## config.mk

```make
export PLATFORM = ihp-sg13g2
export DESIGN_NAME = mem_access_ctrl
export DESIGN_NICKNAME = d
export VERILOG_FILES = /design/src/rtl/mem_access_ctrl.sv
export SDC_FILE = /design/constraint.sdc
export NUM_CORES = 1
export LEC_CHECK = 0
export ABC_AREA = 1
export ABC_CLOCK_PERIOD_IN_PS = 2800
export BUFFER_PORTS_ARGS = -buffer_cell sg13g2_buf_4
export CORE_ASPECT_RATIO = 0.75
export CORE_MARGIN = 22
export CORE_UTILIZATION = 50
export CTS_BUF_LIST = sg13g2_buf_4
export DETAILED_ROUTE_END_ITERATION = 16
export PLACE_DENSITY = 0.84
export RECOVER_POWER = 100
export SYNTH_ARGS = -nofsm -noshare
export SYNTH_HDL_FRONTEND = slang
export SYNTH_SLANG_ARGS = --single-unit
```

## constraint.sdc

```tcl
create_clock -name CLK -period 2.8 [get_ports CLK]
set_input_delay 0.56 -clock CLK [delete_from_list [all_inputs] [get_ports CLK]]
set_output_delay 0.56 -clock CLK [all_outputs]
set_load 0.005 [all_outputs]
```

## src/rtl/mem_access_ctrl.sv

```systemverilog
// mem_access_ctrl
// Memory-stage access controller. It sequences one load, store, LL or SC per
// instruction against the data cache and holds the pipeline with mem_stall
// until the cache answers. It owns the LL/SC link register, including
// coherence-snoop invalidation, and presents a registered result for MEM/WB.
module mem_access_ctrl #(
    parameter int ADDR_W = 32
) (
    input  logic              CLK,
    input  logic              nRST,
    input  logic              req_ren,
    input  logic              req_wen,
    input  logic              req_ll,
    input  logic              req_sc,
    input  logic [ADDR_W-1:0] req_addr,
    input  logic [ADDR_W-1:0] req_wdata,
    input  logic              dhit,
    input  logic [ADDR_W-1:0] dmemload,
    input  logic              inv_valid,
    input  logic [ADDR_W-1:0] inv_addr,
    output logic              dmemREN,
    output logic              dmemWEN,
    output logic [ADDR_W-1:0] dmemaddr,
    output logic [ADDR_W-1:0] dmemstore,
    output logic [ADDR_W-1:0] wb_data,
    output logic              mem_stall,
    output logic              mem_done
);

    typedef enum logic [1:0] {
        IDLE = 2'd0,
        WAIT = 2'd1,
        DONE = 2'd2
    } state_t;

    state_t            state_reg;
    state_t            state_next;

    logic              link_valid_reg;
    logic              link_valid_next;
    logic [ADDR_W-1:0] link_addr_reg;
    logic [ADDR_W-1:0] link_addr_next;
    logic [ADDR_W-1:0] wb_data_reg;
    logic [ADDR_W-1:0] wb_data_next;

    // Request decode. A read wins if both enables are ever raised together.
    logic req;
    logic is_load;
    logic is_store;
    logic is_ll;
    logic is_sc;
    logic is_plain_sw;

    // Link / access status for the current cycle.
    logic link_hit;
    logic inv_hit;
    logic in_access_state;
    logic sc_blocked;
    logic access_live;
    logic access_done;
    logic sc_finish;
    logic sc_result;

    // Only the word index of the link and snoop addresses is compared.
    logic unused_bits;

    assign req         = req_ren | req_wen;
    assign is_load     = req_ren;
    assign is_store    = req_wen & ~req_ren;
    assign is_ll       = is_load & req_ll;
    assign is_sc       = is_store & req_sc;
    assign is_plain_sw = is_store & ~req_sc;

    assign link_hit = link_valid_reg &
                      (link_addr_reg[ADDR_W-1:2] == req_addr[ADDR_W-1:2]);
    assign inv_hit  = inv_valid &
                      (inv_addr[ADDR_W-1:2] == link_addr_reg[ADDR_W-1:2]);

    assign in_access_state = (state_reg == IDLE) | (state_reg == WAIT);

    // An SC whose link is gone never touches the cache; it just fails.
    assign sc_blocked  = is_sc & ~link_hit;

    // A cache access is in flight only while enables are driven, so a dhit
    // seen in DONE, in an empty IDLE or on a blocked SC is ignored.
    assign access_live = in_access_state & req & ~sc_blocked;
    assign access_done = access_live & dhit;

    // The SC result is decided on the cycle the FSM moves into DONE.
    assign sc_finish   = in_access_state & is_sc & (state_next == DONE);
    assign sc_result   = access_done & is_sc;

    assign unused_bits = ^{inv_addr[1:0], link_addr_reg[1:0]};

    // State register; reset forces IDLE immediately.
    always_ff @(posedge CLK or negedge nRST) begin
        if (!nRST) begin
            state_reg <= IDLE;
        end else begin
            state_reg <= state_next;
        end
    end

    // Next-state logic: issue in IDLE, hold in WAIT, single DONE cycle.
    always_comb begin
        state_next = state_reg;
        case (state_reg)
            IDLE: begin
                if (req) begin
                    if (sc_blocked || dhit) begin
                        state_next = DONE;
                    end else begin
                        state_next = WAIT;
                    end
                end
            end
            WAIT: begin
                if (!req) begin
                    state_next = IDLE;
                end else if (sc_blocked || dhit) begin
                    state_next = DONE;
                end
            end
            DONE: begin
                state_next = IDLE;
            end
            default: begin
                state_next = IDLE;
            end
        endcase
    end

    // Output decode: enables and stall follow the request combinationally.
    always_comb begin
        dmemREN   = 1'b0;
        dmemWEN   = 1'b0;
        mem_stall = 1'b0;
        mem_done  = 1'b0;
        case (state_reg)
            IDLE, WAIT: begin
                dmemREN   = is_load;
                dmemWEN   = is_store & (~req_sc | link_hit);
                mem_stall = req;
            end
            DONE: begin
                mem_done = 1'b1;
            end
            default: begin
                mem_done = 1'b0;
            end
        endcase
    end

    assign dmemaddr  = req_addr;
    assign dmemstore = req_wdata;
    assign wb_data   = wb_data_reg;

    // Link register next value; an LL setting the link overrides a snoop
    // clearing it in the same cycle because the LL is the newer link.
    always_comb begin
        link_valid_next = link_valid_reg;
        link_addr_next  = link_addr_reg;
        if (inv_hit) begin
            link_valid_next = 1'b0;
        end
        if (sc_finish) begin
            link_valid_next = 1'b0;
        end
        if (access_done && is_plain_sw && link_hit) begin
            link_valid_next = 1'b0;
        end
        if (access_done && is_ll) begin
            link_valid_next = 1'b1;
            link_addr_next  = req_addr;
        end
    end

    // Write-back data next value: load data on hit, SC flag on completion,
    // plain stores leave it alone.
    always_comb begin
        wb_data_next = wb_data_reg;
        if (access_done && is_load) begin
            wb_data_next = dmemload;
        end else if (sc_finish) begin
            wb_data_next = {{(ADDR_W-1){1'b0}}, sc_result};
        end
    end

    // Link and write-back registers.
    always_ff @(posedge CLK or negedge nRST) begin
        if (!nRST) begin
            link_valid_reg <= 1'b0;
            link_addr_reg  <= '0;
            wb_data_reg    <= '0;
        end else begin
            link_valid_reg <= link_valid_next;
            link_addr_reg  <= link_addr_next;
            wb_data_reg    <= wb_data_next;
        end
    end

endmodule

```

== Yosys cells after proc, flatten, opt, wreduce, memory -nomap -nowiden ==
Cells that the tools add are included.
Cells by class
  add/sub/neg operators: 0
  divide/modulo/power cells: 0
  reductions and logical operators: 9
  $lt $le $gt $ge: 0
  multiplexer cells: 15
  multipliers: 0
  shift operators: 0
  equality and inequality tests: 5
  bitwise gates (word level): 21
Operator list (count)
  $mux 32: 2
  $eq 30x30->1: 2
  $and 1x1->1: 14
  $mux 1: 8
  $mux 2: 4
  $eq 2x2->1 const B: 2
  $logic_and 1x1->1: 4
  $not 1->1: 4
  $pmux 2 s2: 1
  $reduce_bool 4->1: 1
  $or 1x1->1: 3
  $eq 2x1->1 const B: 1
  $logic_not 2->1: 1
  $reduce_bool 2->1: 1
  $reduce_or 2->1: 1
  $logic_or 1x1->1: 1
Storage, ports and cells
  bits in writable memories: 0
  bits in latches: 0
  logic and storage cells: 54
  output and inout port bits: 100
  memory bits (read-only): 0
  memories kept: 0
  bits in registers: 67

== Depth between registers and ports, before layout ==
Gate-level depths: netlist of the first run.
  depth in word-level cells: 13
  depth in mapped cells: 15
  gate-level depth less buffers: 13

== Worst setup path after synthesis of the first run ==
No wires, ideal clock.
  path kind: input to output
  from: input port req_addr[10]
  to: output port dmemWEN
  buffers on the path: 0
  data arrival time: 1.043 ns
  slack: 1.197 ns
  cell stages on the path: 8
  cells stage by stage: inv_2 -> nand2_1 -> nand2_1 -> nor3_2 -> nand2_2 -> nor2_2 -> nand2_2 -> a21oi_1
Between the ends
  cells in the longest elaborated chain, start to end: 5
Ends and longest elaborated chain
  from (decl): line 15  | input logic [ADDR_W-1:0] req_addr,
  $eq 30x30->1: line 75  | (link_addr_reg[ADDR_W-1:2] == req_addr[ADDR_W-1:2]);
  $and 1x1->1: line 74  | assign link_hit = link_valid_reg &
  $or 1x1->1: line 142  | dmemWEN = is_store & (~req_sc | link_hit);
  $and 1x1->1: line 142
  $mux 1: line 139  | case (state_reg)
  to (decl): line 22  | output logic dmemWEN,
Every way passes these cells.

== Worst setup path in the final report of the first run ==
  from: input port req_addr[2]
  to: output port dmemWEN
The elaborated chain is that of the path after synthesis.

==> impl_metrics.py, run 1 <==
metrics = {
    "run_status": {
        "status": "finished with violations",
        "violations": "max-fanout violations",
    },
    "setup_path": {
        "worstSetupEndpointType": "output pin",
        "worst-setup-path-type": "in2out",
        "cp_max_fo": 3,
        "timing.rr.start": "link_addr_reg[2]",
        "worstRegToRegCells": 15,
        "r2r-end": "wb_data[8]",
        "worstPathRequired_ns": 2.24,
        "arrival_ns": 1.69,
        "cp-start-kind": "input port",
        "r2r_setup_slack_ns": 1.03,
    },
    "power_and_ir_drop": {
        "powerDensity_mw_per_mm2": 267.8,
        "p_leak_nw": 393.6,
        "total_power_mw": 2.660,
        "vdd_drop_max_v": 0.003720,
    },
    "die": {
        "chipWidth_microns": 189.0,
        "design.die.area_sq_mm": 0.02887,
        "dieHeight_microns": 152.7,
        "io_pins": 236,
        "num_rows": 28,
        "start_util_pct": 51.55,
        "fp.coreArea_sq_mm": 0.01529,
        "tap_cells": 0,
    },
    "yosys": {
        "syn_nets": 729,
        "syn_inst": 593,
        "yosys_warnings": 1,
        "avgSynthCellArea_sq_um": 13.29,
        "ys_seq_elements": 65,
        "synth.distinct_cells": 29,
        "netlist_area_sq_mm": 0.007884,
        "ys_seq_area_share_pct": 40.39,
    },
    "finish": {
        "syn_to_final_growth_pct": 26.01,
        "fin_nets": 863,
        "final_common_cell": "nand2_1",
        "antennaDiodeCount": 0,
        "largest_reg_flops": 32,
        "fin_cells": 740,
        "final_cell_mix": "nand2_1 (138), buf_4 (113), dlygate4sd2_1 (65), dfrbpq_1 (65), nor2_1 (59)",
        "layout-drive-gt1-share_pct": 24.59,
    },
    "timing": {
        "max_slew.worst_pin.slew_ns": 0.3081,
        "drv_fanout": 1,
        "fin_hold_ws_ns": 0.2864,
        "finalHoldViolCount": 0,
        "min_period_ns": 2.246,
        "setup_violations": 0,
        "finalCritPeriodShare_pct": 80.23,
        "finalMaxSlewViolations": 0,
        "rsz0062_at_grt": "no",
        "final.setup_skew_ns": 0.007579,
        "fin_tns_setup_ns": 0,
        "slew_headroom_pct": 87.71,
        "finalWorstSetupSlack_ns": 0.5536,
        "timing.fmax_mhz": 445.1,
    },
    "drt": {
        "first_pass_iters": 4,
        "wl_per_cell_microns": 26.91,
        "ant_nets": 0,
        "vias": 4115,
        "wirelength_microns": 19920,
        "drtIter0Drc": 254,
        "drc_errors": 0,
        "viasPerCell": 5.561,
    },
    "clock_network": {
        "cts_sinks": 65,
        "post-cts-setup-buffers": 0,
        "clock_path_buffers": 2,
        "postCtsHoldBufs": 0,
        "numCtsBuffers": 17,
        "clk_pin_slew_ns": 0.04,
        "cts.htree.levels": 4,
        "clock_latency_ns": 0.28,
        "cts_tree": "built",
        "cts_resized": 0,
        "clockRootBuffer": "buf_4",
    },
    "global_route": {
        "track_usage_pct": 9.376,
        "antenna_found_initial": 0,
        "grt_pass1_vias": 4341,
        "grt_max_degree": 17,
        "grt_overflow": 0,
        "grt_pass1_wl_microns": 30450,
    },
    "hold_path": {
        "worst_hold_startpoint": "wb_data[30]",
        "hp-class": "reg2reg",
        "whs_path_depth": 2,
        "hold_end": "wb_data[30]",
    },
    "placement": {
        "io_buffers": 165,
        "hpwlAfterDp_microns": 17040,
        "place_inst": 708,
        "pre_cts_ws_ns": 0.7501,
        "place.gp.congestion": 0.5617,
    },
    "flow_run": {
        "maxCapViolCount": 0,
    },
}
-- worst max-delay path, cell delays in order --
cell           delay, ns
dlygate4sd2_1       0.21
inv_1               0.05
nor2_1              0.07
nor2_2              0.06
nand2_1             0.09
nor2_2              0.06
nand2_1             0.06
nor2_1              0.08
nand2_1             0.14
a21oi_1             0.10
dlygate4sd2_1       0.22
-- layer usage --
layer,GRT usage (%),up-vias,wire (microns)
Metal5,0,-,11
Metal4,0.2943,2,530
Metal3,14.63,109,8890
Metal2,23.66,1875,10490
Metal1,-,2129,-
-- cell usage after synthesis, drive strengths merged --
cell | number | area [sq um]
and4 | 1 | 14.52
inv | 60 | 411.9
buf | 81 | 840.1
mux2 | 3 | 56.25
nor3 | 6 | 61.69
o21ai | 24 | 217.7
xnor2 | 18 | 261.3
nor2b | 2 | 18.14
nor4 | 1 | 10.89
a22oi | 6 | 65.09
a21oi | 13 | 117.9
nand2 | 147 | 1118
nand2b | 20 | 181.4
nand3 | 40 | 362.9
nor2 | 88 | 747.5
xor2 | 3 | 43.55
nand3b | 4 | 50.80
nand4 | 11 | 119.8
dfrbpq | 65 | 3184
-- layout make-up --
class,count,area [sq um]
Clock buffer,17,246.8
Clock inverter,15,81.65
Fill cell,818,5358
Inverter,60,404.6
Multi-Input combinational cell,387,3426
Sequential cell,65,3184
Timing Repair Buffer,196,2591
-- logic make-up (layout without fill, tap and decap cells) --
| kind of cell | Yosys count | count (layout) | synth area share [%] |
|---|---|---|---|
| DFF | 65 | 65 | 40.39 |
| AOI/OAI and AO/OA | 43 | 43 | 5.084 |
| and+or+nand+nor | 320 | 320 | 34.06 |
| buffers and inverters | 141 | 288 | 15.88 |
| muxes | 3 | 3 | 0.7135 |
| xor gates and xnor gates | 21 | 21 | 3.867 |
-- metrics by stage --
stage / instance area (sq um) / util [%]
6_report: 9934 / 64.96
5_1_grt: 9934 / 64.96
4_1_cts: 9994 / 65.35
3_5_place_dp: 9665 / 63.21
3_3_place_gp: 9665 / 63.21
2_1_floorplan: 7884 / -
-- worst max path at each step --
stage                       startpoint          end  slack (ns)
after floorplan           req_addr[10]      dmemWEN        1.20
after global placement     req_addr[2]   wb_data[7]        0.78
after detailed placement   req_addr[2]  wb_data[16]        0.75
after CTS                  req_addr[5]      dmemWEN        0.83
after global routing       req_addr[2]      dmemWEN        0.44
final                      req_addr[2]      dmemWEN        0.55
-- power by group --
part	switching, mW	total, mW	internal, mW
logic	0.306	0.613	0.307
clock network	0.246	0.483	0.237
registers	0.0939	1.56	1.47
Power figures use the tool's default switching activity.
==> inputs of run 2 (changes only) <==
Settings changed: ABC_AREA 1 to 0, ABC_CLOCK_PERIOD_IN_PS 2800 to 2000, CORE_UTILIZATION 50 to 42, PLACE_DENSITY 0.84 to 0.79.
Clock period 2.8 ns to 2 ns, I/O delays scaled along.
==> impl_metrics.py, run 2 <==
metrics = {
    "run_status": {
        "status": "finished with violations",
        "violations": "max-fanout violations",
    },
    "setup_path": {
        "r2r-end": "wb_data[30]",
        "cp_max_fo": 5,
        "timing.rr.start": "link_addr_reg[4]",
        "path_cells": "xnor2_1 -> nand4_1 -> nor4_2 -> a21oi_2 -> nor2b_1 -> buf_4",
        "r2r_setup_slack_ns": 0.32,
        "worstSetupEndpointType": "output pin",
        "critPathSlowestCell": "dfrbpq_1",
        "cp_num_buf_inv": 1,
        "worstPathRequired_ns": 1.60,
        "crit_path_end": "dmemWEN",
        "cp-startpoint": "link_addr_reg[4]",
        "arrival_ns": 1.44,
        "cp.depth": 6,
        "worst-setup-path-type": "reg2out",
        "worstRegToRegCells": 8,
        "critical-path-max-stage-delay_ns": 0.22,
        "crit_family": "simple AND/OR/NAND/NOR gates",
        "cp-start-kind": "register",
    },
    "yosys": {
        "netlist_area_sq_mm": 0.006528,
        "avgSynthCellArea_sq_um": 18.65,
        "synth_common_cells": "buf_1 (65), dfrbpq_1 (65), xnor2_1 (49)",
        "ys_seq_area_share_pct": 48.78,
        "yosysTopAreaCell": "dfrbpq_1",
        "syn_inst": 350,
        "synth.distinct_cells": 25,
        "syn_nets": 486,
        "ys.flop_type": "dfrbpq_1",
        "synthTopCellsByArea": "dfrbpq_1 (49%), xnor2_1 (11%), mux2_1 (8.1%)",
        "ys_seq_elements": 65,
        "yosys_warnings": 1,
        "synth.top_cell.area_share_pct": 48.78,
    },
    "timing": {
        "max_slew.worst_pin.slew_ns": 0.2384,
        "slew_headroom_pct": 90.49,
        "finalCritPeriodShare_pct": 92.25,
        "drv_fanout": 1,
        "finalWorstSetupSlack_ns": 0.1551,
        "fin_tns_setup_ns": 0,
        "final.setup_skew_ns": 0.004370,
        "finalMaxSlewViolations": 0,
        "finalHoldViolCount": 0,
        "min_period_ns": 1.845,
        "setup_violations": 0,
        "rsz0062_at_grt": "no",
        "timing.fmax_mhz": 542.0,
    },
    "clock_network": {
        "numCtsBuffers": 17,
        "post-cts-setup-buffers": 0,
        "postCtsHoldBufs": 0,
        "clockRootBuffer": "buf_4",
        "clock_path_buffers": 2,
        "cts_resized": 0,
        "cts_tree": "built",
        "clock_latency_ns": 0.28,
        "clk_pin_slew_ns": 0.04,
        "cts.htree.levels": 4,
        "cts_sinks": 65,
    },
    "flow_run": {
        "maxCapViolCount": 0,
    },
    "drt": {
        "drc_errors": 0,
        "viasPerCell": 5.543,
        "wirelength_microns": 15810,
        "vias": 2766,
        "first_pass_iters": 4,
        "ant_nets": 0,
        "drtIter0Drc": 83,
        "wl_per_cell_microns": 31.68,
    },
    "placement": {
        "place.gp.congestion": 0.5652,
        "hpwlAfterDp_microns": 13630,
        "pre_cts_ws_ns": 0.1372,
        "io_buffers": 165,
    },
    "power_and_ir_drop": {
        "powerDensity_mw_per_mm2": 414.7,
        "vdd_drop_max_v": 0.004346,
        "p_leak_nw": 455.9,
    },
    "global_route": {
        "track_usage_pct": 7.575,
        "grt_max_degree": 17,
        "grt_pass1_wl_microns": 23880,
        "antenna_found_initial": 0,
        "grt_pass1_vias": 3256,
        "grt_overflow": 0,
    },
    "die": {
        "chipWidth_microns": 188.0,
        "dieHeight_microns": 152.0,
        "tap_cells": 0,
        "num_rows": 28,
        "io_pins": 236,
        "design.die.area_sq_mm": 0.02856,
        "start_util_pct": 42.98,
        "fp.coreArea_sq_mm": 0.01519,
    },
    "finish": {
        "final_cell_mix": "buf_4 (116), dfrbpq_1 (65), dlygate4sd2_1 (60)",
        "largest_reg_flops": 32,
        "final_common_cell": "buf_4",
        "antennaDiodeCount": 0,
        "fin_nets": 622,
        "layout-drive-gt1-share_pct": 24.25,
        "syn_to_final_growth_pct": 34.16,
    },
    "hold_path": {
        "hp-class": "in2reg",
    },
}
[run 2: power breakdown]
group | internal [mW] | switching (mW) | total (mW)
clock network | 0.331 | 0.330 | 0.662
logic | 0.458 | 0.287 | 0.745
registers | 2.09 | 0.136 | 2.22
[run 2: worst min-delay path, cell delays in order]
cell and delay, ns:
buf_4 0.06, nand2_1 0.03, o21ai_1 0.05
[run 2: how the worst min path moves through the flow]
stage,startpoint,endpoint,slack [ns],cells after the start
floorplan,link_valid_reg,link_valid_reg,0.30,2
global placement,wb_data[13],wb_data[13],0.30,1
detailed placement,wb_data[18],wb_data[18],0.30,1
CTS,req_wen,state_reg[0],0.28,3
global route,req_wen,state_reg[0],0.27,3
finish,req_wen,state_reg[0],0.29,3
[run 2: cell type report]
| type | count | area [sq um] |
|---|---|---|
| Clock inverter | 15 | 81.65 |
| Clock buffer | 17 | 246.8 |
| Inverter | 2 | 10.89 |
| Sequential cell | 65 | 3184 |
| Fill cell | 837 | 6432 |
| Timing Repair Buffer | 192 | 2547 |
| Multi-Input combinational cell | 208 | 2687 |
[run 2: metrics by stage]
step	util, %	std cells	area, sq um	hold slack [ns]	power (mW)
floorplan	-	350	6528	0.2987	2.645
global placement	55.95	467	8499	0.3010	3.014
detailed placement	55.95	467	8499	0.3041	3.042
CTS	58.11	499	8827	0.2791	3.706
global route	57.66	499	8758	0.2682	3.798
finish	57.66	499	8758	0.2946	3.632
[run 2: per-layer routing]
layer / part of all wire (%) / GRT usage (%) / vias to the layer above / routed length (microns)
Metal4: 1.3 / 0.4209 / 2 / 213
Metal3: 46 / 12.69 / 45 / 7202
Metal2: 53 / 17.80 / 1251 / 8376
Metal5: 0.089 / 0 / - / 14
Metal1: - / - / 1468 / -
[run 2: kinds of logic after synthesis]
logic type / after synthesis / share of synthesized area, %
AO/OA/AOI/OAI: 40 / 7.643
buffers and inverters: 77 / 9.978
flip-flops: 65 / 48.78
multiplexers: 30 / 8.366
AND/OR/NAND/NOR: 78 / 11.90
XOR/XNOR: 60 / 13.34
==> inputs of run 3 (changes only) <==
==> constraint.sdc (replaced) <==
create_clock -name CLK -period 2 [get_ports CLK]
set_input_delay 0.1 -clock CLK [delete_from_list [all_inputs] [get_ports CLK]]
set_output_delay 0.1 -clock CLK [all_outputs]
set_load 0.005 [all_outputs]
==> impl_metrics.py, run 3 (synthesized netlist as in run 2, its figures left out) <==
metrics = {
    "drt": {
        "first_pass_iters": 4,
        "wl_per_cell_microns": 31.15,
        "metal4WireLength_microns": 467,
        "wl_metal3_microns": 7262,
        "drc_errors": 0,
        "wirelength_microns": 16420,
        "viasPerCell": 5.442,
        "ant_nets": 0,
        "drtIter0Drc": 132,
        "metal2_length_microns": 8685,
        "vias": 2868,
    },
    "finish": {
        "largest_reg_flops": 32,
        "final_cell_mix": "buf_4 (115), dfrbpq_1 (65), buf_1 (56)",
        "antennaDiodeCount": 0,
        "syn_to_final_growth_pct": 38.77,
        "fin_nets": 650,
        "layout-drive-gt1-share_pct": 22.96,
        "final_common_cell": "buf_4",
    },
    "timing": {
        "drv_fanout": 1,
        "finalCritPeriodShare_pct": 84.89,
        "fin_tns_setup_ns": 0,
        "timing.fmax_mhz": 589.0,
        "min_period_ns": 1.698,
        "finalHoldViolCount": 0,
        "setup_violations": 0,
        "finalMaxSlewViolations": 0,
        "slew_headroom_pct": 88.19,
        "finalWorstSetupSlack_ns": 0.3021,
        "final.setup_skew_ns": 0.006261,
        "rsz0062_at_grt": "no",
        "max_slew.worst_pin.slew_ns": 0.2962,
    },
    "setup_path": {
        "cp-start-kind": "input port",
        "worst-setup-path-type": "in2reg",
        "worstSetupEndpointType": "register",
        "critPathSlowestCell": "dlygate4sd3_1",
        "r2r_setup_slack_ns": 0.36,
        "arrival_ns": 1.86,
        "cp_max_fo": 8,
        "path_cells": "dlygate4sd3_1 -> buf_1 -> xnor2_1 -> nand4_1 -> nor4_2 -> a21oi_2 -> a21oi_2 -> buf_1 -> a21o_1",
        "worstPathRequired_ns": 2.17,
        "critical-path-max-stage-delay_ns": 0.37,
    },
    "die": {
        "design.die.area_sq_mm": 0.02856,
        "tap_cells": 0,
        "num_rows": 28,
        "fp.coreArea_sq_mm": 0.01519,
        "io_pins": 236,
        "chipWidth_microns": 188.0,
        "dieHeight_microns": 152.0,
        "start_util_pct": 42.98,
    },
    "global_route": {
        "grt_pass1_vias": 3200,
        "grt_pass1_wl_microns": 23590,
        "antenna_found_initial": 0,
        "grt_overflow": 0,
        "grt_max_degree": 17,
        "track_usage_pct": 7.562,
    },
    "power_and_ir_drop": {
        "switching_share_pct": 20.84,
        "powerDensity_mw_per_mm2": 404.0,
        "p_sw_uw": 762.6,
        "vdd_drop_max_v": 0.004376,
        "p_clk_share_pct": 18.3,
        "internal_power_mw": 2.897,
        "power_frac_comb_pct": 21.0,
        "power_frac_seq_pct": 60.7,
        "p_leak_nw": 456.8,
    },
    "flow_run": {
        "maxCapViolCount": 0,
    },
    "clock_network": {
        "cts_resized": 0,
        "post-cts-setup-buffers": 0,
        "clockRootBuffer": "buf_4",
        "clock_latency_ns": 0.29,
        "cts_tree": "built",
        "clk_pin_slew_ns": 0.04,
        "clock_path_buffers": 2,
        "numCtsBuffers": 17,
        "postCtsHoldBufs": 3,
        "cts_sinks": 65,
        "cts.htree.levels": 4,
    },
    "hold_path": {
        "hp-class": "in2reg",
    },
    "placement": {
        "hpwlAfterDp_microns": 13380,
        "place.gp.congestion": 0.5637,
        "pre_cts_ws_ns": 0.3265,
        "io_buffers": 165,
    },
    "run_status": {
        "status": "finished with violations",
        "violations": "max-fanout violations",
    },
}
==> run 3: cell types whose count changed in the layout (fill, tap and decap cells not counted), sizes merged <==
| cell | previous run | this run |
|---|---|---|
| dlygate4sd3 | 0 | 31 |
| dlygate4sd2 | 60 | 35 |
| buf | 149 | 171 |
==> run 3: per-stage QoR <==
step	cells	instance area (sq um)	util, %	power [mW]	hold WS, ns
5_1_grt	527	9059	59.64	3.834	0.001137
4_1_cts	499	8840	58.19	3.710	0.004299
2_1_floorplan	350	6528	-	2.645	0.1954
6_report	527	9059	59.64	3.660	0.02399
3_3_place_gp	464	8462	55.71	3.009	0.2000
3_5_place_dp	464	8462	55.71	3.032	0.2000
==> run 3: path summary, 6_finish.rpt <==
kind,from,end,cells after the start
min in group asynchronous,nRST,wb_data[14],2
min reg2reg,wb_data[7],wb_data[7],1
max,req_addr[16],wb_data[9],9
max in group asynchronous,nRST,link_addr_reg[15],5
max reg2reg,link_addr_reg[4],wb_data[9],7
min,req_addr[26],link_addr_reg[26],2
==> run 3: cell type report <==
cell class,instances,area [sq um]
fill,775,6131
sequential,65,3184
timing repair buffer,220,2843
multi-input combinational,208,2693
clock buffer,17,246.8
clock inverter,15,81.65
inverter,2,10.89
==> run 3: per-layer routing <==
layer / track usage, % / share of wire (%) / vias up
Metal1: - / - / 1519
Metal2: 18.24 / 53 / 1280
Metal3: 12.34 / 44 / 69
Metal4: 0.3741 / 2.8 / 0
Metal5: 0 / 0 / -
==> run 3: power groups by stage <==
| stage | logic (mW) | clock network (mW) | registers, mW |
|---|---|---|---|
| after CTS | 0.789 | 0.687 | 2.23 |
| final | 0.769 | 0.669 | 2.22 |
| after detailed placement | 0.779 | 0 | 2.25 |
| after global routing | 0.840 | 0.748 | 2.25 |
| after floorplan | 0.426 | 0 | 2.22 |
| after global placement | 0.765 | 0 | 2.24 |
==> run 3: worst max-delay path, delay by kind of cell <==
kind | cells | cell delay [ns]
buffers and inverters | 3 | 0.68
AOI/OAI and AO/OA | 3 | 0.51
and+or+nand+nor | 2 | 0.41
xor gates and xnor gates | 1 | 0.17
